==> src/rtl/fir_coef_bank_pkg.sv <==
// Shared constants and state encoding for the FIR coefficient bank and its neighbours.
package fir_coef_pkg;
  localparam int NTAPS          = 8;
  localparam int IDX_W          = 3;
  localparam int COEF_W_DEFAULT = 8;

  typedef enum logic {
    IDLE   = 1'b0,
    STREAM = 1'b1
  } state_e;
endpackage

==> src/rtl/fir_coef_bank_if.sv <==
// Write port and coefficient stream of the FIR coefficient bank.
interface fir_coef_bank_if
  import fir_coef_pkg::*;
#(
  parameter int COEF_W = COEF_W_DEFAULT
);
  logic              wr_en;
  logic [NTAPS-1:0]  wr_addr_oh;
  logic [COEF_W-1:0] wr_data;
  logic              wr_ready;
  logic              addr_err;
  logic [NTAPS-1:0]  loaded;
  logic              start;
  logic              busy;
  logic              coef_valid;
  logic              coef_ready;
  logic [COEF_W-1:0] coef_data;
  logic [IDX_W-1:0]  coef_idx;
  logic              coef_last;

  modport master (
    output wr_en, wr_addr_oh, wr_data, start, coef_ready,
    input  wr_ready, addr_err, loaded, busy, coef_valid, coef_data, coef_idx, coef_last
  );

  modport slave (
    input  wr_en, wr_addr_oh, wr_data, start, coef_ready,
    output wr_ready, addr_err, loaded, busy, coef_valid, coef_data, coef_idx, coef_last
  );
endinterface

==> src/rtl/fir_coef_bank_oh_to_idx.sv <==
// One-hot tap address back to a binary index; inverse of the upstream tap-address encoder.
module oh_to_idx
  import fir_coef_pkg::*;
(
  input  logic [NTAPS-1:0] oh_i,
  output logic [IDX_W-1:0] idx_o,
  output logic             is_onehot_o
);
  always_comb begin
    idx_o = '0;
    for (int i = 0; i < NTAPS; i++) begin
      if (oh_i[i]) idx_o = idx_o | IDX_W'(i);
    end
    is_onehot_o = $onehot(oh_i);
  end
endmodule

==> src/rtl/fir_coef_bank.sv <==
// Eight-entry coefficient register bank, written by one-hot address and
// streamed in index order to the MAC stage over valid/ready.
module fir_coef_bank
  import fir_coef_pkg::*;
#(
  parameter int COEF_W = COEF_W_DEFAULT
)(
  input  logic clk,
  input  logic rst_n,
  fir_coef_bank_if.slave bus
);
  localparam logic [IDX_W-1:0] LAST_IDX = IDX_W'(NTAPS - 1);

  state_e            state_q;
  logic [IDX_W-1:0]  idx_q;
  logic [COEF_W-1:0] coef_data_q;
  logic              valid_q, last_q, busy_q, addr_err_q;
  logic [NTAPS-1:0]  loaded_q;
  logic [COEF_W-1:0] bank_q [NTAPS];

  logic              wr_ready;
  logic              wr_take;
  logic [IDX_W-1:0]  wr_idx;
  logic              wr_onehot;
  logic [NTAPS-1:0]  entry_we;
  logic [IDX_W-1:0]  idx_d;
  logic [COEF_W-1:0] first_coef_d;

  oh_to_idx u_oh_to_idx (
    .oh_i        (bus.wr_addr_oh),
    .idx_o       (wr_idx),
    .is_onehot_o (wr_onehot)
  );

  assign wr_ready = (state_q == IDLE);
  assign wr_take  = bus.wr_en & wr_ready;

  genvar gi;
  generate
    for (gi = 0; gi < NTAPS; gi++) begin : g_entry
      assign entry_we[gi] = wr_take & wr_onehot & (wr_idx == IDX_W'(gi));

      always_ff @(posedge clk) begin
        if (!rst_n)            bank_q[gi] <= '0;
        else if (entry_we[gi]) bank_q[gi] <= bus.wr_data;
      end
    end
  endgenerate

  assign idx_d = idx_q + 1'b1;
  // A write landing on entry 0 in the start cycle must be visible in the first beat.
  assign first_coef_d = entry_we[0] ? bus.wr_data : bank_q[0];

  always_ff @(posedge clk) begin
    if (!rst_n) begin
      state_q     <= IDLE;
      idx_q       <= '0;
      coef_data_q <= '0;
      valid_q     <= 1'b0;
      last_q      <= 1'b0;
      busy_q      <= 1'b0;
      addr_err_q  <= 1'b0;
      loaded_q    <= '0;
    end else begin
      addr_err_q <= 1'b0;
      loaded_q   <= loaded_q | entry_we;
      case (state_q)
        IDLE: begin
          if (wr_take && !wr_onehot) addr_err_q <= 1'b1;
          if (bus.start) begin
            state_q     <= STREAM;
            idx_q       <= '0;
            coef_data_q <= first_coef_d;
            valid_q     <= 1'b1;
            last_q      <= 1'b0;
            busy_q      <= 1'b1;
          end
        end
        STREAM: begin
          if (bus.coef_ready) begin
            if (idx_q == LAST_IDX) begin
              state_q <= IDLE;
              valid_q <= 1'b0;
              last_q  <= 1'b0;
              busy_q  <= 1'b0;
            end else begin
              idx_q       <= idx_d;
              coef_data_q <= bank_q[idx_d];
              last_q      <= (idx_d == LAST_IDX);
            end
          end
        end
        default: state_q <= IDLE;
      endcase
    end
  end

  assign bus.wr_ready   = wr_ready;
  assign bus.addr_err   = addr_err_q;
  assign bus.loaded     = loaded_q;
  assign bus.busy       = busy_q;
  assign bus.coef_valid = valid_q;
  assign bus.coef_data  = coef_data_q;
  assign bus.coef_idx   = idx_q;
  assign bus.coef_last  = last_q;
endmodule

==> src/flat_wrapper.sv <==
// flat-port wrapper written by rule: the top's interface ports become plain ports
module fir_coef_bank_flat import fir_coef_pkg::*;
#(
  parameter int COEF_W = COEF_W_DEFAULT
)
  (clk, rst_n, bus_wr_en, bus_wr_addr_oh, bus_wr_data, bus_start, bus_coef_ready, bus_wr_ready, bus_addr_err, bus_loaded, bus_busy, bus_coef_valid, bus_coef_data, bus_coef_idx, bus_coef_last);
  fir_coef_bank_if #(.COEF_W(COEF_W)) bus_i ();
  input  logic clk;
  input  logic rst_n;
  input wire logic [$bits(bus_i.wr_en)-1:0] bus_wr_en;
  input wire logic [$bits(bus_i.wr_addr_oh)-1:0] bus_wr_addr_oh;
  input wire logic [$bits(bus_i.wr_data)-1:0] bus_wr_data;
  input wire logic [$bits(bus_i.start)-1:0] bus_start;
  input wire logic [$bits(bus_i.coef_ready)-1:0] bus_coef_ready;
  output wire logic [$bits(bus_i.wr_ready)-1:0] bus_wr_ready;
  output wire logic [$bits(bus_i.addr_err)-1:0] bus_addr_err;
  output wire logic [$bits(bus_i.loaded)-1:0] bus_loaded;
  output wire logic [$bits(bus_i.busy)-1:0] bus_busy;
  output wire logic [$bits(bus_i.coef_valid)-1:0] bus_coef_valid;
  output wire logic [$bits(bus_i.coef_data)-1:0] bus_coef_data;
  output wire logic [$bits(bus_i.coef_idx)-1:0] bus_coef_idx;
  output wire logic [$bits(bus_i.coef_last)-1:0] bus_coef_last;
  assign bus_i.wr_en = bus_wr_en;
  assign bus_i.wr_addr_oh = bus_wr_addr_oh;
  assign bus_i.wr_data = bus_wr_data;
  assign bus_i.start = bus_start;
  assign bus_i.coef_ready = bus_coef_ready;
  assign bus_wr_ready = bus_i.wr_ready;
  assign bus_addr_err = bus_i.addr_err;
  assign bus_loaded = bus_i.loaded;
  assign bus_busy = bus_i.busy;
  assign bus_coef_valid = bus_i.coef_valid;
  assign bus_coef_data = bus_i.coef_data;
  assign bus_coef_idx = bus_i.coef_idx;
  assign bus_coef_last = bus_i.coef_last;
  fir_coef_bank #(.COEF_W(COEF_W)) u_core (.clk(clk), .rst_n(rst_n), .bus(bus_i));
endmodule
==> config.mk <==
export PLATFORM = ihp-sg13g2
export DESIGN_NAME = fir_coef_bank_flat
export DESIGN_NICKNAME = d
export VERILOG_FILES = /design/src/rtl/fir_coef_bank_pkg.sv /design/src/rtl/fir_coef_bank_if.sv /design/src/rtl/fir_coef_bank_oh_to_idx.sv /design/src/rtl/fir_coef_bank.sv /design/src/flat_wrapper.sv
export SDC_FILE = /design/constraint.sdc
export NUM_CORES = 1
export LEC_CHECK = 0
export BUFFER_PORTS_ARGS = -buffer_cell sg13g2_buf_2
export CORE_AREA = 24 24 187 190
export DETAILED_ROUTE_END_ITERATION = 12
export DIE_AREA = 0 0 211 214
export PLACE_DENSITY = 0.59
export SETUP_SLACK_MARGIN = 0.3
export SLEW_MARGIN = 20
export SYNTH_ARGS = -nofsm -noshare
export SYNTH_HDL_FRONTEND = slang
export SYNTH_SLANG_ARGS = --single-unit
==> constraint.sdc <==
create_clock -name clk -period 2.55 [get_ports clk]
set_input_delay 0.51 -clock clk [delete_from_list [all_inputs] [get_ports clk]]
set_output_delay 0.51 -clock clk [all_outputs]
set_load 0.01 [all_outputs]
==> impl_metrics.env, run 1 <==
export IMPL_slowest_delay_ps=280
export IMPL_finalCritPeriodShare_pct=73.5
export IMPL_die_w_um=211
export IMPL_rsz0062_at_grt="false"
export IMPL_violations="max-fanout violations"
export IMPL_switching_share_pct=16.6
export IMPL_fmax_ghz=0.533
export IMPL_finalCriticalPeriod_ps=1880
export IMPL_critPathBufInv=3
export IMPL_skew_ps=3.81
export IMPL_overflow=0
export IMPL_avgSynthCellArea_um2=17.4
export IMPL_synth_seq_cells=87
export IMPL_tightest_slew_ps=421
export IMPL_final_nets=683
export IMPL_path_class="in2reg"
export IMPL_pwr_share_clk_pct=40.4
export IMPL_hold_viol=0
export IMPL_drv_cap=0
export IMPL_antenna_found_initial=0
export IMPL_hold_ws_ps=283
export IMPL_num_vias=4014
export IMPL_arrival_ps=2040
export IMPL_cts_setup_buffers=0
export IMPL_critPathRequiredTime_ps=2710
export IMPL_grt_pass1_vias=4246
export IMPL_synth_distinct_cells=37
export IMPL_synth_common_cells="87 x dfrbpq_1, 59 x a21oi_1, 54 x nand2_1"
export IMPL_dp_cells=643
export IMPL_cpMaxStageDelayCell="buf_1"
export IMPL_power_density_mw_per_mm2=327
export IMPL_initial_core_util_pct=34.4
export IMPL_coreArea_mm2=0.0264
export IMPL_drtIter0Drc=179
export IMPL_postCtsResizedCells=0
export IMPL_cp_common_cell="buf_1"
export IMPL_area_sequential_mm2=0.00426
export IMPL_rows=43
export IMPL_synth_most_common_cell="dfrbpq_1"
export IMPL_synthFlopType="dfrbpq_1"
export IMPL_path_cells="buf_2 > buf_1 > nor4_1 > and2_1 > o21ai_1 > nor2_1 > buf_1 > mux2_1 > a21oi_1"
export IMPL_synth_area_leader_cell="dfrbpq_1"
export IMPL_fin_cells=669
export IMPL_finalSetupViolations=0
export IMPL_routabilityCongestion=0.499
export IMPL_die_area_mm2=0.0452
export IMPL_hpwl_mm=14.8
export IMPL_nWellTaps=0
export IMPL_finalPower_mw=3.44
export IMPL_netlist_area_mm2=0.00910
export IMPL_ios=45
export IMPL_synth_warnings=1
export IMPL_clockBufferDepth=2
export IMPL_port_buffers=44
export IMPL_cts_sinks=87
export IMPL_crit_path_end_kind="flip-flop"
export IMPL_min_path_type="reg2reg"
export IMPL_cts_tree="built"
export IMPL_drv_slew=0
export IMPL_clk_pin_slew_ps=30
export IMPL_hold_buffers=0
export IMPL_numCtsBuffers=17
export IMPL_critPathTopFamily="simple AND/OR/NAND/NOR gates"
export IMPL_areaGrowthSynthToFinish_pct=15.6
export IMPL_p_leak_nw=1040
export IMPL_p_sw_uw=570
export IMPL_wl_per_cell_um=28.7
export IMPL_dr_pass1_iters=4
export IMPL_h_tree_depth=4
export IMPL_postSynthCellCount=523
export IMPL_die_height_um=214
export IMPL_p_comb_share_pct=5.2
export IMPL_wl_mm=19.2
export IMPL_drive_gt1_share_pct=12.6
export IMPL_power_frac_seq_pct=54.3
export IMPL_status="finished, violations left"
export IMPL_p_int_mw=2.87
export IMPL_root_buffer="buf_8"
export IMPL_final_setup_tns_ps=0
export IMPL_drtAntennaViolNets=0
export IMPL_netlist_area_leader_share_pct=46.8
export IMPL_max_slew_margin_pct=83.2
export IMPL_grt_pass1_wl_mm=29.5
export IMPL_n_fill_cell=1693
export IMPL_grt_max_degree=17
export IMPL_synth_seq_area_share_pct=46.8
export IMPL_vdd_drop_max_uv=8090
export IMPL_start_kind="input pin"
export IMPL_grtUsageTotal_pct=5.81
export IMPL_vias_per_cell=6.00
export IMPL_drc_errors=0
export IMPL_antenna_cells=0
export IMPL_drv_fanout=1
export IMPL_crit_fanout=8
export IMPL_yosys_top_cells_area="dfrbpq_1 47%, a21oi_1 5.9%, mux4_1 5.0%"
export IMPL_multi_input_area_mm2=0.00399
export IMPL_clk_latency_ps=300
==> tightest hold or removal path, cell delays in order (launching register included) <==
cell and delay, ps:
dfrbpq_1 170, a21oi_1 40, nor2_1 30
==> metrics by stage <==
stage          util (%)  area (um2)  setup slack, ps
2_1_floorplan         -        9720              769
3_3_place_gp       36.7        9720              417
3_5_place_dp       36.7        9720              343
4_1_cts            39.8       10500              660
5_1_grt            39.8       10500              549
6_report           39.8       10500              675
==> path summary, 6_finish.rpt <==
path	cells past startpoint	from	slack, ps	endpoint
setup reg to reg	6	u_core.state_q$_SDFF_PN0_	900	u_core.bus.coef_data[4]$_SDFFE_PN0P_
setup / recovery	9	bus_wr_addr_oh[3]	670	u_core.bus.coef_data[4]$_SDFFE_PN0P_
hold reg to reg	2	u_core.bus.loaded[7]$_SDFF_PN0_	280	u_core.bus.loaded[7]$_SDFF_PN0_
hold / removal	2	u_core.bus.loaded[7]$_SDFF_PN0_	280	u_core.bus.loaded[7]$_SDFF_PN0_
==> metal layers <==
metal	GRT usage, %	vias to the layer above	wire length (um)
Metal1	-	2090	-
Metal2	14.5	1863	10300
Metal3	9.35	61	8540
Metal4	0	0	286
Metal5	0	-	0
==> power groups by stage <==
| stage | Sequential, mW | Combinational [mW] | Clock [mW] |
|---|---|---|---|
| finish | 1.87 | 0.180 | 1.39 |
| detailed placement | 1.89 | 0.177 | 0 |
| floorplan | 1.89 | 0.142 | 0 |
| global placement | 1.89 | 0.175 | 0 |
| CTS | 1.87 | 0.178 | 1.41 |
| global route | 1.87 | 0.200 | 1.46 |
==> flip-flops by register name (all words and copies together) (netlist names) <==
| signal | cells |
|---|---|
| u_core.bank_q | 64 |
| u_core.bus.addr_err | 1 |
| u_core.bus.coef_data | 8 |
| u_core.bus.coef_idx | 3 |
| u_core.bus.coef_last | 1 |
| u_core.bus.coef_valid | 1 |
| u_core.bus.loaded | 8 |
| u_core.state_q | 1 |
==> placed cells by master, fill, tap and decap left out <==
master    instances
nand2b_1         27
a21o_1            3
mux2_1           25
nor2_1           19
xor2_1            1
buf_1            40
tiehi            87
nor3_1            9
dfrbpq_1         87
buf_2            47
nor3_2            1
and4_2            1
nor2b_1           5
inv_1            27
nor4_2            3
nand3b_1          2
buf_4             1
inv_2             1
or4_2             1
buf_8             1
or3_1             1
or2_1             4
or4_1             2
o21ai_1          50
mux4_1           12
a221oi_1          9
xnor2_1           5
a22oi_1           7
nor4_1            2
a21oi_1          59
nand3_1          19
and3_1            1
and2_1           28
nand2_1          54
a21oi_2          12
buf_16           16
==> cells by family after synthesis <==
family | after synthesis | share of synthesized area, %
xor gates and xnor gates | 6 | 0.957
buffers and inverters | 73 | 9.27
and+or+nand+nor | 179 | 17.4
AOI/OAI and AO/OA | 140 | 15.5
muxes | 37 | 10.0
DFF | 87 | 46.8
other | 1 | 0.0798
==> cell type report <==
type	count	area share (%)
clock inverters	9	0.466
multi-input cells	362	37.9
clock buffers	17	7.13
inverters	19	1.00
flip-flops and latches	87	40.5
tie cells	87	6.01
repair buffers	88	6.95
(Power assumes the default switching activity.)
==> run 2, diff against run 1 <==
==> constraint.sdc (replaced) <==
create_clock -name clk -period 1.9 [get_ports clk]
set_input_delay 0.38 -clock clk [delete_from_list [all_inputs] [get_ports clk]]
set_output_delay 0.38 -clock clk [all_outputs]
set_load 0.01 [all_outputs]
==> run 2 against run 1 <==
- the flow still finishes with violations (max-fanout violations)
- power rose by 34%
- critical path depth fell by 1
- critical path type unchanged
- worst hold slack improved by 3.4 ps
- sequential cell count did not move
- clock skew rose by 2.0 ps
- sequential power rose by 34%
- combinational power rose by 38%
- die area did not move
- clock power rose by 35%
- first-iteration DRC count rose by 11%
- design area rose by 1.3%
- utilization rose by 0.53 points
- largest power group unchanged
==> impl_metrics.env, run 2 (same netlist as run 1, synthesis figures left out) <==
export IMPL_path_cells="buf_2 > xnor2_1 > xor2_1 > o21ai_1 > a21o_1 > a21oi_1 > buf_2 > mux2_1"
export IMPL_finalCriticalPeriod_ps=1490
export IMPL_overflow=0
export IMPL_largest_register="u_core.bank_q"
export IMPL_drtIter0Drc=199
export IMPL_vdd_drop_max_uv=14600
export IMPL_crit_fanout=8
export IMPL_die_height_um=214
export IMPL_wl_mm=19.4
export IMPL_cpMaxStageDelayCell="xor2_1"
export IMPL_rsz0062_at_grt="false"
export IMPL_clk_pin_slew_ps=30
export IMPL_fmax_ghz=0.670
export IMPL_drv_cap=0
export IMPL_drtAntennaViolNets=0
export IMPL_coreArea_mm2=0.0264
export IMPL_antenna_cells=0
export IMPL_critPathTopFamily="XOR/XNOR gates"
export IMPL_grt_pass1_vias=4191
export IMPL_ios=45
export IMPL_nWellTaps=0
export IMPL_dr_pass1_iters=4
export IMPL_cts_sinks=87
export IMPL_violations="max-fanout violations"
export IMPL_clk_latency_ps=300
export IMPL_port_buffers=44
export IMPL_grtUsageTotal_pct=5.92
export IMPL_numCtsBuffers=17
export IMPL_hpwl_mm=14.9
export IMPL_finalSetupViolations=0
export IMPL_routabilityCongestion=0.508
export IMPL_num_vias=4043
export IMPL_start_kind="input pin"
export IMPL_drv_fanout=1
export IMPL_rrSetupSlack_ps=480
export IMPL_p_leak_nw=1030
export IMPL_critPathRequiredTime_ps=2080
export IMPL_h_tree_depth=4
export IMPL_route_metal4_wl_um=415
export IMPL_power_density_mw_per_mm2=434
export IMPL_status="finished, violations left"
export IMPL_drv_slew=0
export IMPL_metal2_length_mm=10.1
export IMPL_place_area_mm2=0.00982
export IMPL_antenna_found_initial=0
export IMPL_die_w_um=211
export IMPL_hold_viol=0
export IMPL_tightest_slew_ps=470
export IMPL_crit_path_end_kind="flip-flop"
export IMPL_cp_common_cell="buf_2"
export IMPL_vias_per_cell=5.96
export IMPL_dr_wl_metal3_mm=8.92
export IMPL_root_buffer="buf_8"
export IMPL_clockBufferDepth=2
export IMPL_wl_per_cell_um=28.7
export IMPL_path_class="in2reg"
export IMPL_critPathBufInv=2
export IMPL_die_area_mm2=0.0452
export IMPL_final_nets=692
export IMPL_skew_ps=5.83
export IMPL_grt_max_degree=17
export IMPL_layout_common_cells="87 x dfrbpq_1, 87 x tiehi, 59 x a21oi_1, 54 x nand2_1, 52 x buf_2"
export IMPL_drc_errors=0
export IMPL_max_slew_margin_pct=81.2
export IMPL_finalCritPeriodShare_pct=78.6
export IMPL_grt_pass1_wl_mm=29.8
export IMPL_largest_register_ffs=64
export IMPL_cts_tree="built"
export IMPL_drive_gt1_share_pct=13.9
export IMPL_min_path_type="reg2reg"
export IMPL_final_setup_tns_ps=0
export IMPL_rows=43
export IMPL_hold_buffers=0
export IMPL_areaGrowthSynthToFinish_pct=17.1
export IMPL_final_cell_area_mm2=0.0107
export IMPL_slowest_delay_ps=290
export IMPL_finalPower_mw=4.63
export IMPL_initial_core_util_pct=34.4
export IMPL_arrival_ps=1670
-- run 2: repair_timing --
item                                    in CTS  in global routing
gates resized for setup                      0                  2
hold endpoints to repair                     0                  0
endpoints found under the setup margin       0                 22
setup buffers                                0                  1
-- run 2: worst reg2reg max path: stages, from the launching register on --
cell      delay [ps]
dfrbpq_1         230
nand2b_2         220
nor3_1           180
nand2_1          130
a21oi_2          140
buf_1            190
nand2_1           90
a21oi_1          100
-- run 2: per-layer routing --
layer	track usage (%)	part of all wire, %	vias to the layer above
Metal5	0	0	-
Metal4	0	2.1	0
Metal3	9.63	46	57
Metal2	14.6	52	1877
Metal1	-	-	2109
-- run 2: area by class of cell --
type | count | area, um2
Fill cell | 1665 | 15800
Sequential cell | 87 | 4260
Multi-Input combinational cell | 362 | 4000
Timing Repair Buffer | 97 | 855
Clock buffer | 17 | 749
Tie cell | 87 | 631
Inverter | 19 | 105
Clock inverter | 9 | 49.0
-- run 2: path summary, 6_finish.rpt --
kind                              startpoint                                end  cells past startpoint
max                        bus_wr_addr_oh[6]  u_core.bank_q[2][4]$_SDFFCE_PN0P_                      8
min          u_core.bus.loaded[7]$_SDFF_PN0_    u_core.bus.loaded[7]$_SDFF_PN0_                      2
min reg2reg  u_core.bus.loaded[7]$_SDFF_PN0_    u_core.bus.loaded[7]$_SDFF_PN0_                      2
max reg2reg        u_core.state_q$_SDFF_PN0_  u_core.bank_q[1][3]$_SDFFCE_PN0P_                      7
-- run 2: where the power goes --
part / switching [mW] / internal (mW)
sequential: 0.00883 / 2.50
clock: 0.591 / 1.27
combinational: 0.165 / 0.0840
total: 0.765 / 3.86
-- run 2: metrics by stage --
step | util (%) | cells | hold slack [ps] | setup WS, ps
final | 40.3 | 678 | 287 | 406
after global routing | 40.3 | 678 | 279 | 306
after CTS | 40.2 | 677 | 267 | 405
after detailed placement | 37.1 | 651 | 285 | 90.2
after global placement | 37.1 | 651 | 278 | 137
after floorplan | - | 609 | 273 | 298
==> run 3, diff against run 2 <==
==> constraint.sdc (replaced) <==
create_clock -name clk -period 1.4 [get_ports clk]
set_input_delay 0.28 -clock clk [delete_from_list [all_inputs] [get_ports clk]]
set_output_delay 0.28 -clock clk [all_outputs]
set_load 0.01 [all_outputs]
==> run 3 against run 2 <==
- the run still ends with max-fanout violations unresolved
- design area is 13% higher
- sequential share of layout area is 4.7 points lower
- clock power is 35% higher
- critical endpoint is now u_core.bus.coef_data[2]$_SDFFE_PN0P_
==> impl_metrics.env, run 3 (same netlist as run 1, synthesis figures left out) <==
export IMPL_status="finished, violations left"
export IMPL_violations="max-fanout violations"
export IMPL_finalPower_mw=6.38
export IMPL_ios=45
export IMPL_areaGrowthSynthToFinish_pct=32.8
export IMPL_rows=43
export IMPL_hpwl_mm=15.0
export IMPL_drtIter0Drc=227
export IMPL_grt_pass1_vias=4350
export IMPL_die_w_um=211
export IMPL_overflow=0
export IMPL_min_path_type="in2reg"
export IMPL_metal2_length_mm=10.7
export IMPL_layout_common_cells="87 x tiehi, 85 x dfrbpq_1, 58 x buf_1, 57 x buf_2, 50 x o21ai_1"
export IMPL_die_height_um=214
export IMPL_cts_sinks=87
export IMPL_drc_errors=0
export IMPL_numCtsBuffers=17
export IMPL_place_area_mm2=0.0105
export IMPL_coreArea_mm2=0.0264
export IMPL_skew_ps=4.11
export IMPL_final_cell_area_mm2=0.0121
export IMPL_start_kind="flip-flop"
export IMPL_clk_pin_slew_ps=30
export IMPL_max_slew_margin_pct=90.3
export IMPL_nWellTaps=0
export IMPL_drv_fanout=1
export IMPL_root_buffer="buf_8"
export IMPL_h_tree_depth=4
export IMPL_tightest_slew_ps=244
export IMPL_hold_viol=0
export IMPL_drv_cap=0
export IMPL_dr_pass1_iters=4
export IMPL_finalCriticalPeriod_ps=1250
export IMPL_die_area_mm2=0.0452
export IMPL_highest_layer="Metal4"
export IMPL_antenna_found_initial=0
export IMPL_wl_mm=19.8
export IMPL_wl_per_cell_um=26.8
export IMPL_rsz0062_at_grt="true"
export IMPL_grt_max_degree=17
export IMPL_hold_buffers=0
export IMPL_path_class="reg2reg"
export IMPL_arrival_ps=1390
export IMPL_n_fill_cell=1564
export IMPL_routabilityCongestion=0.493
export IMPL_route_metal4_wl_um=524
export IMPL_finalCritPeriodShare_pct=89.1
export IMPL_final_common_cell="tiehi"
export IMPL_clockBufferDepth=2
export IMPL_grtUsageTotal_pct=5.82
export IMPL_crit_fanout=6
export IMPL_port_buffers=44
export IMPL_vdd_drop_max_uv=39000
export IMPL_cts_tree="built"
export IMPL_clk_latency_ps=300
export IMPL_p_leak_nw=982
export IMPL_crit_path_end_kind="flip-flop"
export IMPL_largest_register_ffs=64
export IMPL_finalSetupViolations=0
export IMPL_dr_wl_metal3_mm=8.53
export IMPL_initial_core_util_pct=34.4
export IMPL_vias_per_cell=5.88
export IMPL_drv_slew=0
export IMPL_drtAntennaViolNets=0
export IMPL_final_nets=752
export IMPL_grt_pass1_wl_mm=29.9
export IMPL_power_density_mw_per_mm2=528
export IMPL_drive_gt1_share_pct=27.2
export IMPL_antenna_cells=0
export IMPL_largest_register="u_core.bank_q"
export IMPL_num_vias=4338
export IMPL_fmax_ghz=0.801
export IMPL_critPathRequiredTime_ps=1540
[run 3: cell count changes in the layout (fill, tap and decap cells not counted), sizes merged]
cell | previous run | this run
buf | 114 | 174
[run 3: worst paths after layout]
path	from	end	slack, ps	cells after the start
setup reg to reg	u_core.state_q$_SDFF_PN0_	u_core.bus.coef_data[2]$_SDFFE_PN0P_	150	8
hold reg to reg	u_core.bus.loaded[3]$_SDFF_PN0_	u_core.bus.loaded[3]$_SDFF_PN0_	280	2
hold / removal	bus_coef_ready	u_core.bus.coef_idx[2]$_SDFFE_PN0P_	200	3
setup / recovery	u_core.state_q$_SDFF_PN0_	u_core.bus.coef_data[2]$_SDFFE_PN0P_	150	8
[run 3: repair_timing]
item | 4_1_cts | 5_1_grt
setup endpoints to repair | 82 | 81
resized for setup | 35 | 46
pin swaps | 24 | 27
endpoints found under the hold margin | 0 | 0
setup buffers | 10 | 5
[run 3: critical path, stage by stage, from the launching register on]
cell and delay [ps]:
dfrbpq_1 170, nand2b_2 120, buf_8 90, buf_16 70, or2_1 130, nor2_2 80
buf_8 100, mux2_1 180, a221oi_1 150
[run 3: metal layers]
layer   vias to the layer above  track usage [%]
Metal1                     2236                -
Metal4                        0                0
Metal2                     2023             14.6
Metal5                        -                0
Metal3                       79             9.25
[run 3: final cells by class]
| class | count | area (um2) | share of cell area (%) |
|---|---|---|---|
| clock inverter | 9 | 49.0 | 0.406 |
| sequential | 87 | 4270 | 35.3 |
| tie | 87 | 631 | 5.23 |
| timing repair buffer | 157 | 2000 | 16.6 |
| clock buffer | 17 | 749 | 6.20 |
| multi-input combinational | 362 | 4270 | 35.4 |
| inverter | 19 | 109 | 0.901 |
[run 3: per-stage QoR]
step | hold slack (ps) | setup TNS [ps] | setup slack (ps) | util (%) | instances
floorplan | 273 | -1650 | -98.2 | - | 609
detailed placement | 280 | -9570 | -181 | 39.8 | 697
global placement | 270 | -8910 | -159 | 39.8 | 697
finish | 195 | 0 | 152 | 45.7 | 738
CTS | 172 | 0 | 113 | 44.3 | 733
global route | 175 | 0 | 79.0 | 45.7 | 738
[run 3: power by group]
| part | switching [mW] | total [mW] | internal [mW] |
|---|---|---|---|
| Clock | 0.798 | 2.53 | 1.73 |
| Sequential | 0.0106 | 3.41 | 3.40 |
| Combinational | 0.253 | 0.446 | 0.193 |
| Total | 1.06 | 6.38 | 5.32 |
